## src/rtl/axis_read_seq.sv

```systemverilog
// axis_read_seq: descriptor sequencer for a stream reader.
// Queues {addr,len} descriptors. For each one it writes the cfg words
// (ID select, start address, length), then counts output-stream handshakes
// until len words have been delivered, and pulses done.
// Optional feature macro: AXIS_READ_SEQ_STATUS_EN (live beat_cnt and sticky err).
module axis_read_seq #(
  parameter int                    CFG_AWIDTH  = 5,
  parameter int                    CFG_DWIDTH  = 32,
  parameter int                    DESC_AWIDTH = 2,
  parameter logic [CFG_DWIDTH-1:0] CFG_ID      = CFG_DWIDTH'(1),
  parameter logic [CFG_AWIDTH-1:0] CFG_ADDR    = CFG_AWIDTH'(23),
  parameter logic [CFG_AWIDTH-1:0] CFG_DATA    = CFG_AWIDTH'(24)
) (
  input  logic                  clk,
  input  logic                  rst,
  input  logic [CFG_DWIDTH-1:0] desc_addr,
  input  logic [CFG_DWIDTH-1:0] desc_len,
  input  logic                  desc_valid,
  output logic                  desc_ready,
  output logic [CFG_AWIDTH-1:0] cfg_addr,
  output logic [CFG_DWIDTH-1:0] cfg_data,
  output logic                  cfg_valid,
  input  logic                  mon_valid,
  input  logic                  mon_ready,
  output logic                  busy,
  output logic                  done,
  output logic [CFG_DWIDTH-1:0] beat_cnt,
  output logic                  err
);

  localparam int DEPTH = 1 << DESC_AWIDTH;
  localparam logic [DESC_AWIDTH:0]   FULL_CNT = (DESC_AWIDTH+1)'(DEPTH);
  localparam logic [DESC_AWIDTH:0]   CNT_ONE  = (DESC_AWIDTH+1)'(1);
  localparam logic [DESC_AWIDTH-1:0] PTR_ONE  = DESC_AWIDTH'(1);

  typedef enum logic [5:0] {
    S_IDLE = 6'b000001,
    S_SEL  = 6'b000010,
    S_ADDR = 6'b000100,
    S_LEN  = 6'b001000,
    S_RUN  = 6'b010000,
    S_DONE = 6'b100000
  } state_t;

  state_t                  state_q, state_d;
  logic [CFG_DWIDTH-1:0]   addr_mem_q [DEPTH];
  logic [CFG_DWIDTH-1:0]   addr_mem_d [DEPTH];
  logic [CFG_DWIDTH-1:0]   len_mem_q  [DEPTH];
  logic [CFG_DWIDTH-1:0]   len_mem_d  [DEPTH];
  logic [DESC_AWIDTH-1:0]  wr_ptr_q, wr_ptr_d, rd_ptr_q, rd_ptr_d;
  logic [DESC_AWIDTH:0]    count_q, count_d;
  logic                    desc_ready_q, desc_ready_d;
  logic [CFG_DWIDTH-1:0]   work_addr_q, work_addr_d, work_len_q, work_len_d;
  logic [CFG_DWIDTH-1:0]   cnt_q, cnt_d, cnt_inc_s;
  logic                    cfg_valid_q, cfg_valid_d;
  logic [CFG_AWIDTH-1:0]   cfg_addr_q, cfg_addr_d;
  logic [CFG_DWIDTH-1:0]   cfg_data_q, cfg_data_d;
  logic                    busy_q, busy_d, done_q, done_d;
  logic                    push_s, pop_s, beat_s;

  // desc_ready is a flop, so a same-cycle pop never frees a slot for a push
  assign push_s    = desc_valid & desc_ready_q;
  assign pop_s     = (state_q == S_IDLE) && (count_q != '0);
  assign beat_s    = mon_valid & mon_ready;
  assign cnt_inc_s = cnt_q + CFG_DWIDTH'(1);

  // Descriptor FIFO: storage, wrapping pointers and occupancy
  always_comb begin
    addr_mem_d = addr_mem_q;
    len_mem_d  = len_mem_q;
    wr_ptr_d   = wr_ptr_q;
    rd_ptr_d   = rd_ptr_q;
    count_d    = count_q;
    if (push_s) begin
      addr_mem_d[wr_ptr_q] = desc_addr;
      len_mem_d[wr_ptr_q]  = desc_len;
      wr_ptr_d             = wr_ptr_q + PTR_ONE;
    end else begin
      wr_ptr_d = wr_ptr_q;
    end
    if (pop_s) begin
      rd_ptr_d = rd_ptr_q + PTR_ONE;
    end else begin
      rd_ptr_d = rd_ptr_q;
    end
    case ({push_s, pop_s})
      2'b10:   count_d = count_q + CNT_ONE;
      2'b01:   count_d = count_q - CNT_ONE;
      default: count_d = count_q;
    endcase
    desc_ready_d = (count_d != FULL_CNT);
  end

  // Sequencer next state, working descriptor and beat counter
  always_comb begin
    state_d     = state_q;
    work_addr_d = work_addr_q;
    work_len_d  = work_len_q;
    cnt_d       = cnt_q;
    case (state_q)
      S_IDLE: begin
        if (pop_s) begin
          work_addr_d = addr_mem_q[rd_ptr_q];
          work_len_d  = len_mem_q[rd_ptr_q];
          if (len_mem_q[rd_ptr_q] == '0) begin
            state_d = S_DONE;
          end else begin
            state_d = S_SEL;
          end
        end else begin
          state_d = S_IDLE;
        end
      end
      S_SEL:  state_d = S_ADDR;
      S_ADDR: state_d = S_LEN;
      S_LEN: begin
        cnt_d   = '0;
        state_d = S_RUN;
      end
      S_RUN: begin
        if (beat_s) begin
          cnt_d = cnt_inc_s;
          if (cnt_inc_s == work_len_q) begin
            state_d = S_DONE;
          end else begin
            state_d = S_RUN;
          end
        end else begin
          state_d = S_RUN;
        end
      end
      S_DONE:  state_d = S_IDLE;
      default: state_d = S_IDLE;
    endcase
  end

  // Registered outputs decoded from the upcoming state; cfg bus is zero when idle
  always_comb begin
    cfg_valid_d = 1'b0;
    cfg_addr_d  = '0;
    cfg_data_d  = '0;
    case (state_d)
      S_SEL: begin
        cfg_valid_d = 1'b1;
        cfg_addr_d  = CFG_ADDR;
        cfg_data_d  = CFG_ID;
      end
      S_ADDR: begin
        cfg_valid_d = 1'b1;
        cfg_addr_d  = CFG_DATA;
        cfg_data_d  = work_addr_d;
      end
      S_LEN: begin
        cfg_valid_d = 1'b1;
        cfg_addr_d  = CFG_DATA;
        cfg_data_d  = work_len_d;
      end
      default: begin
        cfg_valid_d = 1'b0;
      end
    endcase
    busy_d = (state_d != S_IDLE);
    done_d = (state_d == S_DONE);
  end

  // State, queue and output registers; reset discards all descriptors
  always_ff @(posedge clk or negedge rst) begin
    if (!rst) begin
      state_q      <= S_IDLE;
      addr_mem_q   <= '{default: '0};
      len_mem_q    <= '{default: '0};
      wr_ptr_q     <= '0;
      rd_ptr_q     <= '0;
      count_q      <= '0;
      desc_ready_q <= 1'b1;
      work_addr_q  <= '0;
      work_len_q   <= '0;
      cnt_q        <= '0;
      cfg_valid_q  <= 1'b0;
      cfg_addr_q   <= '0;
      cfg_data_q   <= '0;
      busy_q       <= 1'b0;
      done_q       <= 1'b0;
    end else begin
      state_q      <= state_d;
      addr_mem_q   <= addr_mem_d;
      len_mem_q    <= len_mem_d;
      wr_ptr_q     <= wr_ptr_d;
      rd_ptr_q     <= rd_ptr_d;
      count_q      <= count_d;
      desc_ready_q <= desc_ready_d;
      work_addr_q  <= work_addr_d;
      work_len_q   <= work_len_d;
      cnt_q        <= cnt_d;
      cfg_valid_q  <= cfg_valid_d;
      cfg_addr_q   <= cfg_addr_d;
      cfg_data_q   <= cfg_data_d;
      busy_q       <= busy_d;
      done_q       <= done_d;
    end
  end

  assign desc_ready = desc_ready_q;
  assign cfg_valid  = cfg_valid_q;
  assign cfg_addr   = cfg_addr_q;
  assign cfg_data   = cfg_data_q;
  assign busy       = busy_q;
  assign done       = done_q;

`ifdef AXIS_READ_SEQ_STATUS_EN
  logic err_q, err_d;

  // Sticky error: any stream handshake seen while not in RUN
  always_comb begin
    err_d = err_q | (beat_s & (state_q != S_RUN));
  end

  // Error flag register, cleared only by reset
  always_ff @(posedge clk or negedge rst) begin
    if (!rst) begin
      err_q <= 1'b0;
    end else begin
      err_q <= err_d;
    end
  end

  assign beat_cnt = cnt_q;
  assign err      = err_q;
`else
  assign beat_cnt = '0;
  assign err      = 1'b0;
`endif

endmodule

```

## config.mk

```make
export PLATFORM = asap7
export DESIGN_NAME = axis_read_seq
export DESIGN_NICKNAME = d
export VERILOG_FILES = /design/src/rtl/axis_read_seq.sv
export SDC_FILE = /design/constraint.sdc
export NUM_CORES = 1
export LEC_CHECK = 0
export BUFFER_PORTS_ARGS = -buffer_cell BUFx4_ASAP7_75t_R
export CORE_UTILIZATION = 66
export CORNER = TC
export DETAILED_ROUTE_END_ITERATION = 12
export PLACE_DENSITY_LB_ADDON = 0.15
export SKIP_LAST_GASP = 1
export SLEW_MARGIN = 20
export SYNTH_ARGS = -nofsm -noshare
export SYNTH_HDL_FRONTEND = slang
export SYNTH_SLANG_ARGS = --single-unit
```

## constraint.sdc

```tcl
# times in ps, capacitances in fF
create_clock -name clk -period 653 [get_ports clk]
set_clock_uncertainty 15 [all_clocks]
set_input_delay 130.6 -clock clk [delete_from_list [all_inputs] [get_ports clk]]
set_output_delay 130.6 -clock clk [all_outputs]
set_load 2 [all_outputs]
```

==> impl_metrics.csv, run 1 <==
group,metric,value,unit
run_status,status,"complete, no violations",
synthesis,synthAdderAreaFrac,0.0695,%
finish,fill_cells,2201,
routing,finalWirelength,6.24,mm
power_and_ir_drop,power_density,8020,nW/µm²
finish,layout_common_cells,"DFFASRHQNx1 (401), TIEHIx1 (401), AO21x1 (370)",
finish,fin_nets,2466,
setup_path,critical-path-top-cell-by-count,"OR4x1",
setup_path,startpoint_type,"flip-flop",
timing,period_share,81.4,%
timing,rsz0062_at_grt,"no",
routing,avgViaCountPerCell,7.64,
place,numPortBuffers,109,
routing,drc,0,
timing,tightest_slew,232,ps
power_and_ir_drop,p_switching,0.853,mW
routing,postRouteAntennaNets,0,
synthesis,synth-async-reset-ratio,100,%
timing,finalHoldViolCount,0,
synthesis,syn_inst,1955,
timing,max_freq,1.88,GHz
timing,relSlewSlack,27.5,%
place,place_hpwl,4.15,mm
clock_tree,clkSinkCount,401,
global_routing,grt.total_usage,14.0,%
timing,setup_viol,0,
floorplanning,die_width,23.1,µm
power_and_ir_drop,swShare,32.0,%
routing,drt_iter0_markers,537,
clock_tree,cts-htree-levels,2,
clock_tree,cts_setup_buffers,0,
routing,via_count,19728,
synthesis,synth.distinct_cells,36,
global_routing,grt_pass1_vias,17673,
place,dpl-instance-area,318,µm²
global_routing,grt_max_degree,173,
finish,n_antenna_cell,0,
finish,layout-drive-gt1-share,22.3,%
global_routing,grt_pass1_wl,9.66,mm
setup_path,cpPeakStageDelay,73,ps
setup_path,crit_required,734,ps
clock_tree,clk_pin_slew,15,ps
synthesis,synth.avg_cell_area,0.150,µm²
synthesis,netlist_area,294,µm²
power_and_ir_drop,intPower,1.82,mW
synthesis,synth_comb_area_leader,"compound AO/OA/AOI/OAI gates",
clock_tree,post_cts_resized,0,
setup_path,crit_fanout,70,
floorplanning,core-area,438,µm²
routing,wl_m4,968,µm
routing,dr_wl_m3,3.10,mm
routing,m2_length,1.98,mm
setup_path,path_cells,"BUFx6f > BUFx24 > OR2x2 > OAI21x1 > AO21x1 > OR4x1 > OR5x1 > OR4x1 > AND2x2 > AO221x1",
clock_tree,clock_latency,107,ps
floorplanning,row_count,77,
timing,fin_setup_tns,0,ps
power_and_ir_drop,power_leakage,242,nW
finish,fin_area,333,µm²
setup_path,crit_type,"flip-flop to flip-flop",
power_and_ir_drop,comb_power_share,31.7,%
place,place.gp.congestion,0.623,
synthesis,synth-xor-area-share,2.48,%
timing,period_needed,532,ps
power_and_ir_drop,peakVddDrop,0.00411,V
setup_path,arrival,613,ps
setup_path,cp-end-kind,"flip-flop",
floorplanning,start_util,67.1,%
routing,dr.pass1.iters,4,
clock_tree,root_buffer,"BUFx4",
synthesis,ys_seq_area_share,51.7,%
clock_tree,cts_buffer_depth,3,
power_and_ir_drop,clkPwrFrac,24.0,%
routing,wl_per_cell,2.42,µm
flow_run,maxCapViolCount,0,
floorplanning,io_pins,143,
synthesis,yosys_warnings,1,
clock_tree,cts-buffers-inserted,47,
synthesis,synth_compound_area_share,21.5,%
floorplanning,die-area,534,µm²
timing,finalMaxSlewViolations,0,
setup_path,crit_slowest_cell,"DFFASRHQNx1",
power_and_ir_drop,p_seq_share,44.3,%
timing,whs,10.8,ps
synthesis,synthSimpleGateAreaFrac,18.1,%
clock_tree,cts_hold_buffers,0,
synthesis,ys_seq_elements,401,
synthesis,synth_ff_type,"DFFASRHQNx1",
floorplanning,die_h,23.1,µm
hold_path,min_path_type,"input port to asynchronous set/reset pin",
clock_tree,cts_tree,"built",
global_routing,overflow,0,
finish,syn2layout_area_growth,13.4,%
-- cell families after synthesis --
| family | after synthesis |
|---|---|
| other cells | 2 |
| xor+xnor | 45 |
| flops | 401 |
| simple gates | 592 |
| compound gates | 630 |
| buf+inv | 284 |
| fa+ha+maj | 1 |
-- area by class of cell --
type	instances	area [µm²]	share of cell area (%)
repair buffers	138	15.9	4.78
tie cells	434	19.0	5.70
well taps	154	4.49	1.35
inverters	106	4.68	1.41
clock buffers	80	13.1	3.94
multi-input cells	1268	124	37.1
flip-flops and latches	401	152	45.6
clock inverters	2	0.146	0.0438
-- synth_stat cells (2+ instances only) --
| library cell | number | area [µm²] |
|---|---|---|
| DFFASRHQNx1 | 401 | 152 |
| AO21x1 | 370 | 32.4 |
| NOR2x1 | 268 | 23.4 |
| BUFx2 | 168 | 12.2 |
| INVx1 | 105 | 4.59 |
| OR2x2 | 82 | 7.17 |
| AND2x2 | 75 | 6.56 |
| NAND2x1 | 71 | 6.21 |
| OA211x2 | 67 | 7.81 |
| OAI21x1 | 54 | 6.30 |
| OA21x2 | 51 | 5.21 |
| AOI21x1 | 38 | 4.43 |
| AO22x1 | 35 | 4.59 |
| OR4x1 | 29 | 2.96 |
| XNOR2x2 | 27 | 4.33 |
| OR3x1 | 26 | 2.27 |
| AND3x1 | 16 | 1.40 |
| XOR2x2 | 13 | 2.08 |
| OR5x1 | 11 | 1.28 |
| BUFx3 | 6 | 0.525 |
| OAI22x1 | 6 | 0.875 |
| NOR3x1 | 5 | 0.802 |
| XNOR2x1 | 5 | 0.875 |
| AND4x1 | 4 | 0.408 |
| BUFx6f | 4 | 0.583 |
| AO32x1 | 3 | 0.350 |
| OA31x2 | 3 | 0.656 |
| AND5x1 | 2 | 0.233 |
| AO221x1 | 2 | 0.292 |
| NAND3x1 | 2 | 0.321 |
-- per-layer routing --
layer / part of all wire, % / global-route usage, % / vias to the layer above
M7: 0 / 0 / -
M6: 0.016 / 0 / 0
M5: 3.1 / 2.98 / 4
M4: 16 / 4.39 / 188
M3: 50 / 28.4 / 1750
M2: 32 / 33.6 / 10829
M1: - / - / 6957
-- critical path: cells and delay by family, from the launching register on --
kind,cells,cell delay [ps]
AND/OR/NAND/NOR,5,212
AO/OA/AOI/OAI,3,72
flip-flops,1,73
buffers and inverters,2,96
-- stage by stage --
| step | instances | total power, mW | utilization, % | setup WS (ps) |
|---|---|---|---|---|
| after floorplan | 2387 | 1.92 | - | 210 |
| after global placement | 2497 | 2.01 | 72.6 | 170 |
| after detailed placement | 2497 | 2.02 | 72.6 | 166 |
| after CTS | 2579 | 2.66 | 75.7 | 158 |
| after global routing | 2583 | 2.75 | 76.1 | 125 |
| final | 2583 | 2.67 | 76.1 | 121 |
-- path summary, 6_finish.rpt --
path,start,endpoint,cells after the start,slack (ps)
max,rd_ptr_q[0]$_DFFE_PN0P_,cfg_data[0]$_DFF_PN0_,10,121
min,rst,len_mem_q[12]$_DFFE_PN0P_,1,11
max reg2reg,rd_ptr_q[0]$_DFFE_PN0P_,cfg_data[0]$_DFF_PN0_,10,121
min reg2reg,work_addr_q[26]$_DFF_PN0_,work_addr_q[26]$_DFF_PN0_,1,39
max in group asynchronous,rst,addr_mem_q[10]$_DFFE_PN0P_,3,409
min in group clk,desc_addr[3],addr_mem_q[3]$_DFFE_PN0P_,2,39
-- power groups by stage --
stage / Combinational, mW / Clock [mW] / Sequential (mW)
finish: 0.846 / 0.641 / 1.18
global route: 0.886 / 0.666 / 1.20
CTS: 0.835 / 0.642 / 1.18
detailed placement: 0.829 / 0 / 1.19
global placement: 0.815 / 0 / 1.19
floorplan: 0.749 / 0 / 1.17
-- sequential cells by signal, indices dropped and copies added, names as in the netlist, 2 cells and up --
signal and count:
addr_mem_q 128, len_mem_q 128, cfg_data 32, cnt_q 32, work_addr_q 32, work_len_q 32
state_q 5, count_q 3, cfg_addr 2, rd_ptr_q 2, wr_ptr_q 2
No activity file was read; power rests on OpenSTA's default activity.
==> run 2, diff against run 1 <==
--- a/config.mk
+++ b/config.mk
@@ -6,7 +6,7 @@
 export NUM_CORES = 1
 export LEC_CHECK = 0
 export BUFFER_PORTS_ARGS = -buffer_cell BUFx4_ASAP7_75t_R
-export CORE_UTILIZATION = 66
+export CORE_UTILIZATION = 55
 export CORNER = TC
 export DETAILED_ROUTE_END_ITERATION = 12
 export PLACE_DENSITY_LB_ADDON = 0.15
==> constraint.sdc (replaced) <==
# times in ps, capacitances in fF
create_clock -name clk -period 480 [get_ports clk]
set_clock_uncertainty 15 [all_clocks]
set_input_delay 96 -clock clk [delete_from_list [all_inputs] [get_ports clk]]
set_output_delay 96 -clock clk [all_outputs]
set_load 2 [all_outputs]
==> run 2 against run 1 <==
Against the previous run:
- first-iteration DRC count down 25%
- clock-buffer cell count down 45
- sequential share of layout area up 0.28 points
- cell count about the same
- register-to-register slack worse by 100 ps
- worst setup slack worse by 100 ps
- critical path type unchanged
- critical endpoint is now cfg_data[19]$_DFF_PN0_
- largest cell class unchanged
==> impl_metrics.csv, run 2 (same netlist as run 1, synthesis figures left out) <==
group,metric,value,unit
global_routing,use_m4,2.43,%
clock_tree,cts-htree-levels,1,
finish,syn2layout_area_growth,12.7,%
global_routing,grt_use_m2,29.5,%
setup_path,cp-end-kind,"flip-flop",
routing,finalWirelength,6.25,mm
floorplanning,start_util,55.5,%
global_routing,grt.total_usage,11.8,%
setup_path,crit_required,535,ps
timing,period_needed,459,ps
timing,relSlewSlack,19.8,%
floorplanning,die-area,631,µm²
power_and_ir_drop,power_density,10500,nW/µm²
finish,fin_nets,2469,
routing,via_count,19541,
setup_path,reg2reg_depth,8,
clock_tree,cts_tree,"built",
run_status,status,"complete, no violations",
timing,tightest_slew,257,ps
finish,largestRegisters,"addr_mem_q: 128 flops, len_mem_q: 128 flops",
floorplanning,die_width,25.1,µm
global_routing,grt.busiest_layer,"M2",
clock_tree,cts_setup_buffers,0,
clock_tree,post_cts_resized,0,
timing,max_freq,2.18,GHz
floorplanning,io_pins,143,
setup_path,arrival,514,ps
floorplanning,die_h,25.1,µm
global_routing,grt_max_degree,89,
finish,fin_cells,2584,
routing,drc,0,
timing,finalHoldViolCount,0,
timing,finalMaxSlewViolations,0,
finish,n_antenna_cell,0,
routing,wl_per_cell,2.42,µm
clock_tree,cts_hold_buffers,1,
routing,avgViaCountPerCell,7.56,
setup_path,crit_type,"flip-flop to flip-flop",
clock_tree,clock_latency,95,ps
routing,drt_iter0_markers,405,
global_routing,grt_pass1_vias,17538,
clock_tree,root_buffer,"BUFx8",
timing,setup_viol,0,
clock_tree,cts_buffer_depth,3,
setup_path,crit_fanout,70,
global_routing,overflow,0,
place,place_hpwl,4.29,mm
setup_path,reg2reg_slack,21,ps
routing,postRouteAntennaNets,0,
floorplanning,row_count,85,
timing,rsz0062_at_grt,"no",
floorplanning,core-area,529,µm²
power_and_ir_drop,power_leakage,241,nW
place,numPortBuffers,109,
global_routing,use_m3,24.1,%
hold_path,min_path_type,"input port to asynchronous set/reset pin",
finish,fin_util,62.6,%
clock_tree,clk_pin_slew,18,ps
clock_tree,cts-buffers-inserted,23,
place,place.gp.congestion,0.597,
setup_path,r2r_end,"cfg_data[19]$_DFF_PN0_",
routing,dr.pass1.iters,4,
timing,fin_setup_tns,0,ps
place,dp_cells,2543,
finish,layout-drive-gt1-share,21.8,%
finish,layout_common_cells,"DFFASRHQNx1 (401), TIEHIx1 (401), AO21x1 (370)",
clock_tree,clkSinkCount,401,
power_and_ir_drop,peakVddDrop,0.00414,V
setup_path,startpoint_type,"flip-flop",
global_routing,grt_pass1_wl,9.75,mm
setup_path,r2r-start,"rd_ptr_q[0]$_DFFE_PN0P_",
timing,period_share,95.6,%
flow_run,maxCapViolCount,0,
-- run 2: cell types whose count changed in the layout (fill, tap and decap cells not counted) --
cell | before | now
BUFx8 | 55 | 11
BUFx6f | 9 | 12
BUFx10 | 12 | 8
INVx5 | 0 | 1
BUFx4 | 113 | 108
BUFx2 | 10 | 3
BUFx24 | 5 | 0
INVx6 | 0 | 1
INVx3 | 3 | 4
BUFx3 | 14 | 38
BUFx16f | 0 | 20
-- run 2: metal layers --
layer / wire [µm] / vias to the layer above
M3: 3130 / 1395
M2: 2230 / 11060
M6: 0 / 0
M5: 165 / 0
M4: 728 / 142
M1: - / 6944
M7: 0 / -
-- run 2: how the worst max path moves through the flow --
stage                                       start  cells past startpoint                endpoint
after floorplan              cnt_q[4]$_DFFE_PN0P_                     10          done$_DFF_PN0_
after global placement    rd_ptr_q[1]$_DFFE_PN0P_                      8   cfg_data[0]$_DFF_PN0_
after detailed placement  rd_ptr_q[1]$_DFFE_PN0P_                      8   cfg_data[0]$_DFF_PN0_
after CTS                 rd_ptr_q[1]$_DFFE_PN0P_                      8   cfg_data[0]$_DFF_PN0_
after global routing      rd_ptr_q[1]$_DFFE_PN0P_                      8   cfg_data[0]$_DFF_PN0_
final                     rd_ptr_q[0]$_DFFE_PN0P_                      8  cfg_data[19]$_DFF_PN0_
-- run 2: power breakdown --
group          total, mW  internal [mW]  switching [mW]
clock network      0.730          0.389           0.341
registers           1.60           1.35           0.245
logic               1.16          0.594           0.566
total               3.49           2.34            1.15
-- run 2: metrics by stage --
| stage | power [mW] | worst slack, ps | area [µm²] | hold WS [ps] |
|---|---|---|---|---|
| after global routing | 3.60 | 18.0 | 331 | 10.2 |
| after CTS | 3.49 | 29.1 | 331 | 9.27 |
| after floorplan | 2.61 | 36.6 | 313 | 38.2 |
| after detailed placement | 2.76 | 36.9 | 322 | 40.2 |
| final | 3.49 | 21.2 | 331 | 11.0 |
| after global placement | 2.74 | 40.0 | 322 | 39.7 |
-- run 2: layout make-up --
type	count	area, µm²
multi-input cells	1268	124
repair buffers	165	17.4
well taps	170	4.96
fillers	2719	198
clock buffers	35	8.89
tie cells	434	19.0
inverters	106	4.68
clock inverters	5	0.437
flip-flops and latches	401	152
-- run 2: critical path, stage by stage, from the launching register on --
cell and delay (ps):
DFFASRHQNx1 76, BUFx10 49, BUFx6f 39, AND2x2 58, AO21x1 22, OR2x2 22
OA211x2 39, AOI21x1 18, AO22x1 29
==> run 3, diff against run 2 <==
--- a/config.mk
+++ b/config.mk
@@ -6,12 +6,14 @@
 export NUM_CORES = 1
 export LEC_CHECK = 0
 export BUFFER_PORTS_ARGS = -buffer_cell BUFx4_ASAP7_75t_R
+export CAP_MARGIN = 15
 export CORE_UTILIZATION = 55
 export CORNER = TC
 export DETAILED_ROUTE_END_ITERATION = 12
-export PLACE_DENSITY_LB_ADDON = 0.15
+export PLACE_DENSITY_LB_ADDON = 0.05
 export SKIP_LAST_GASP = 1
 export SLEW_MARGIN = 20
 export SYNTH_ARGS = -nofsm -noshare
 export SYNTH_HDL_FRONTEND = slang
 export SYNTH_SLANG_ARGS = --single-unit
+export TNS_END_PERCENT = 1
==> run 3 against run 2 <==
Against the previous run:
- sequential share of layout area fell by 0.14 points
- via count fell by 0.41%
- clock power barely moved
- cell area rose by 0.30%
- first-iteration DRC count rose by 25%
- routed wire length rose by 3.0%
- clock-buffer cell count fell by 1
- fmax fell by 0.46%
- cell count rose by 0.58%
- critical path depth rose by 1
- worst hold slack improved by 3.3 ps
- sequential cell count did not move
- critical path type unchanged
- highest routed layer unchanged
==> impl_metrics.csv, run 3 (same netlist as run 1, synthesis figures left out) <==
group,metric,value,unit
power_and_ir_drop,power_density,10500,nW/µm²
finish,fin_area,332,µm²
timing,rsz0062_at_grt,"no",
clock_tree,post_cts_resized,0,
routing,postRouteAntennaNets,0,
flow_run,maxCapViolCount,0,
finish,largestRegisters,"addr_mem_q: 128 flops, len_mem_q: 128 flops",
routing,drc,0,
global_routing,overflow,0,
finish,seq_area,152,µm²
clock_tree,cts_tree,"built",
global_routing,grt_pass1_wl,9.86,mm
setup_path,cp_num_buf_inv,2,
floorplanning,core-area,529,µm²
floorplanning,die_h,25.1,µm
timing,setup_viol,0,
place,dpl-instance-area,323,µm²
timing,finalMaxSlewViolations,0,
routing,finalWirelength,6.44,mm
clock_tree,root_buffer,"BUFx8",
place,place_hpwl,4.47,mm
routing,dr.pass1.iters,4,
timing,fin_setup_tns,0,ps
timing,finalHoldViolCount,0,
clock_tree,clk_pin_slew,19,ps
setup_path,path_cells,"BUFx10 > BUFx3 > NAND2x1 > OA211x2 > AO21x1 > OR5x1 > OR4x1 > AND2x2 > AO221x1",
finish,fill_cells,2765,
setup_path,crit_fanout,81,
place,numPortBuffers,109,
floorplanning,row_count,85,
timing,max_freq,2.17,GHz
setup_path,crit_required,549,ps
floorplanning,die_width,25.1,µm
setup_path,arrival,530,ps
clock_tree,clkSinkCount,401,
timing,relSlewSlack,16.0,%
timing,whs,14.2,ps
clock_tree,clock_latency,96,ps
power_and_ir_drop,peakVddDrop,0.00390,V
run_status,status,"complete, no violations",
routing,avgViaCountPerCell,7.49,
timing,period_share,96.0,%
global_routing,grt.total_usage,12.1,%
routing,wl_per_cell,2.48,µm
power_and_ir_drop,power_leakage,243,nW
clock_tree,cts-htree-levels,1,
setup_path,cpPeakStageDelay,71,ps
finish,fin_util,62.7,%
timing,period_needed,461,ps
global_routing,grt_max_degree,99,
timing,tightest_slew,269,ps
finish,multiInputGateArea,124,µm²
routing,via_count,19461,
global_routing,grt_pass1_vias,17218,
floorplanning,start_util,55.5,%
clock_tree,cts-buffers-inserted,23,
setup_path,startpoint_type,"flip-flop",
floorplanning,die-area,631,µm²
place,place.gp.congestion,0.616,
setup_path,cp-end-kind,"flip-flop",
power_and_ir_drop,total_power,3.49,mW
finish,layout-drive-gt1-share,22.3,%
setup_path,reg2reg_slack,19,ps
routing,drt_iter0_markers,507,
setup_path,cpLargestDelayFamily,"simple AND/OR/NAND/NOR gates",
finish,syn2layout_area_growth,13.0,%
finish,fin_nets,2484,
hold_path,min_path_type,"input port to flip-flop",
setup_path,crit_slowest_cell,"DFFASRHQNx1",
clock_tree,cts_buffer_depth,3,
floorplanning,io_pins,143,
finish,layout_common_cells,"DFFASRHQNx1 (401), TIEHIx1 (401), AO21x1 (370)",
setup_path,crit_type,"flip-flop to flip-flop",
finish,n_antenna_cell,0,
## run 3: cell count changes in the layout (fill, tap and decap cells not counted)
cell and delta:
CKINVDCx10 +1, BUFx2 +3, INVx6 -1, INVx4 +1, BUFx10 +1, BUFx3 +17
BUFx8 -7
## run 3: worst reg2reg max path, stage by stage (launching register included)
cell and delay (ps):
DFFASRHQNx1 71, BUFx10 50, BUFx3 73, NAND2x1 15, OA211x2 36, AO21x1 27, OR5x1 48, OR4x1 54
AND2x2 31, AO221x1 30
## run 3: final cells by class
| type | count | share of cell area [%] |
|---|---|---|
| multi-input combinational | 1268 | 37.3 |
| sequential | 401 | 45.8 |
| clock buffer | 34 | 2.60 |
| inverter | 106 | 1.41 |
| timing repair buffer | 180 | 5.52 |
| tap | 170 | 1.49 |
| clock inverter | 6 | 0.228 |
| tie | 434 | 5.72 |
## run 3: stage by stage
stage          instances  setup slack (ps)
2_1_floorplan       2387              36.6
3_3_place_gp        2557              47.0
3_5_place_dp        2557              39.6
4_1_cts             2598              33.2
5_1_grt             2599              14.1
6_report            2599              19.1
## run 3: power breakdown
group | internal [mW] | total, mW | switching (mW)
logic | 0.596 | 1.16 | 0.564
registers | 1.35 | 1.60 | 0.249
clock network | 0.381 | 0.730 | 0.349
## run 3: final timing paths
check,from,end,cells after the start
min,desc_addr[27],addr_mem_q[59]$_DFFE_PN0P_,2
max in group asynchronous,rst,cnt_q[28]$_DFFE_PN0P_,4
min in group asynchronous,rst,cnt_q[19]$_DFFE_PN0P_,3
min reg2reg,work_addr_q[17]$_DFF_PN0_,work_addr_q[17]$_DFF_PN0_,1
max reg2reg,rd_ptr_q[0]$_DFFE_PN0P_,cfg_data[0]$_DFF_PN0_,9
max,rd_ptr_q[0]$_DFFE_PN0P_,cfg_data[0]$_DFF_PN0_,9
## run 3: layer usage
layer / share of wire, % / wire [µm] / global-route usage (%) / up-vias
M1: - / - / - / 6973
M2: 38 / 2420 / 30.7 / 11091
M3: 50 / 3200 / 24.6 / 1274
M4: 11 / 697 / 2.40 / 123
M5: 2.0 / 130 / 1.66 / 0
M6: 0 / 0 / 0 / 0
M7: 0 / 0 / 0 / -
## run 3: what timing repair did
item	in CTS	in global routing
setup buffers	0	0
endpoints found under the hold margin	32	1
endpoints found under the setup margin	0	0
hold buffers	1	1
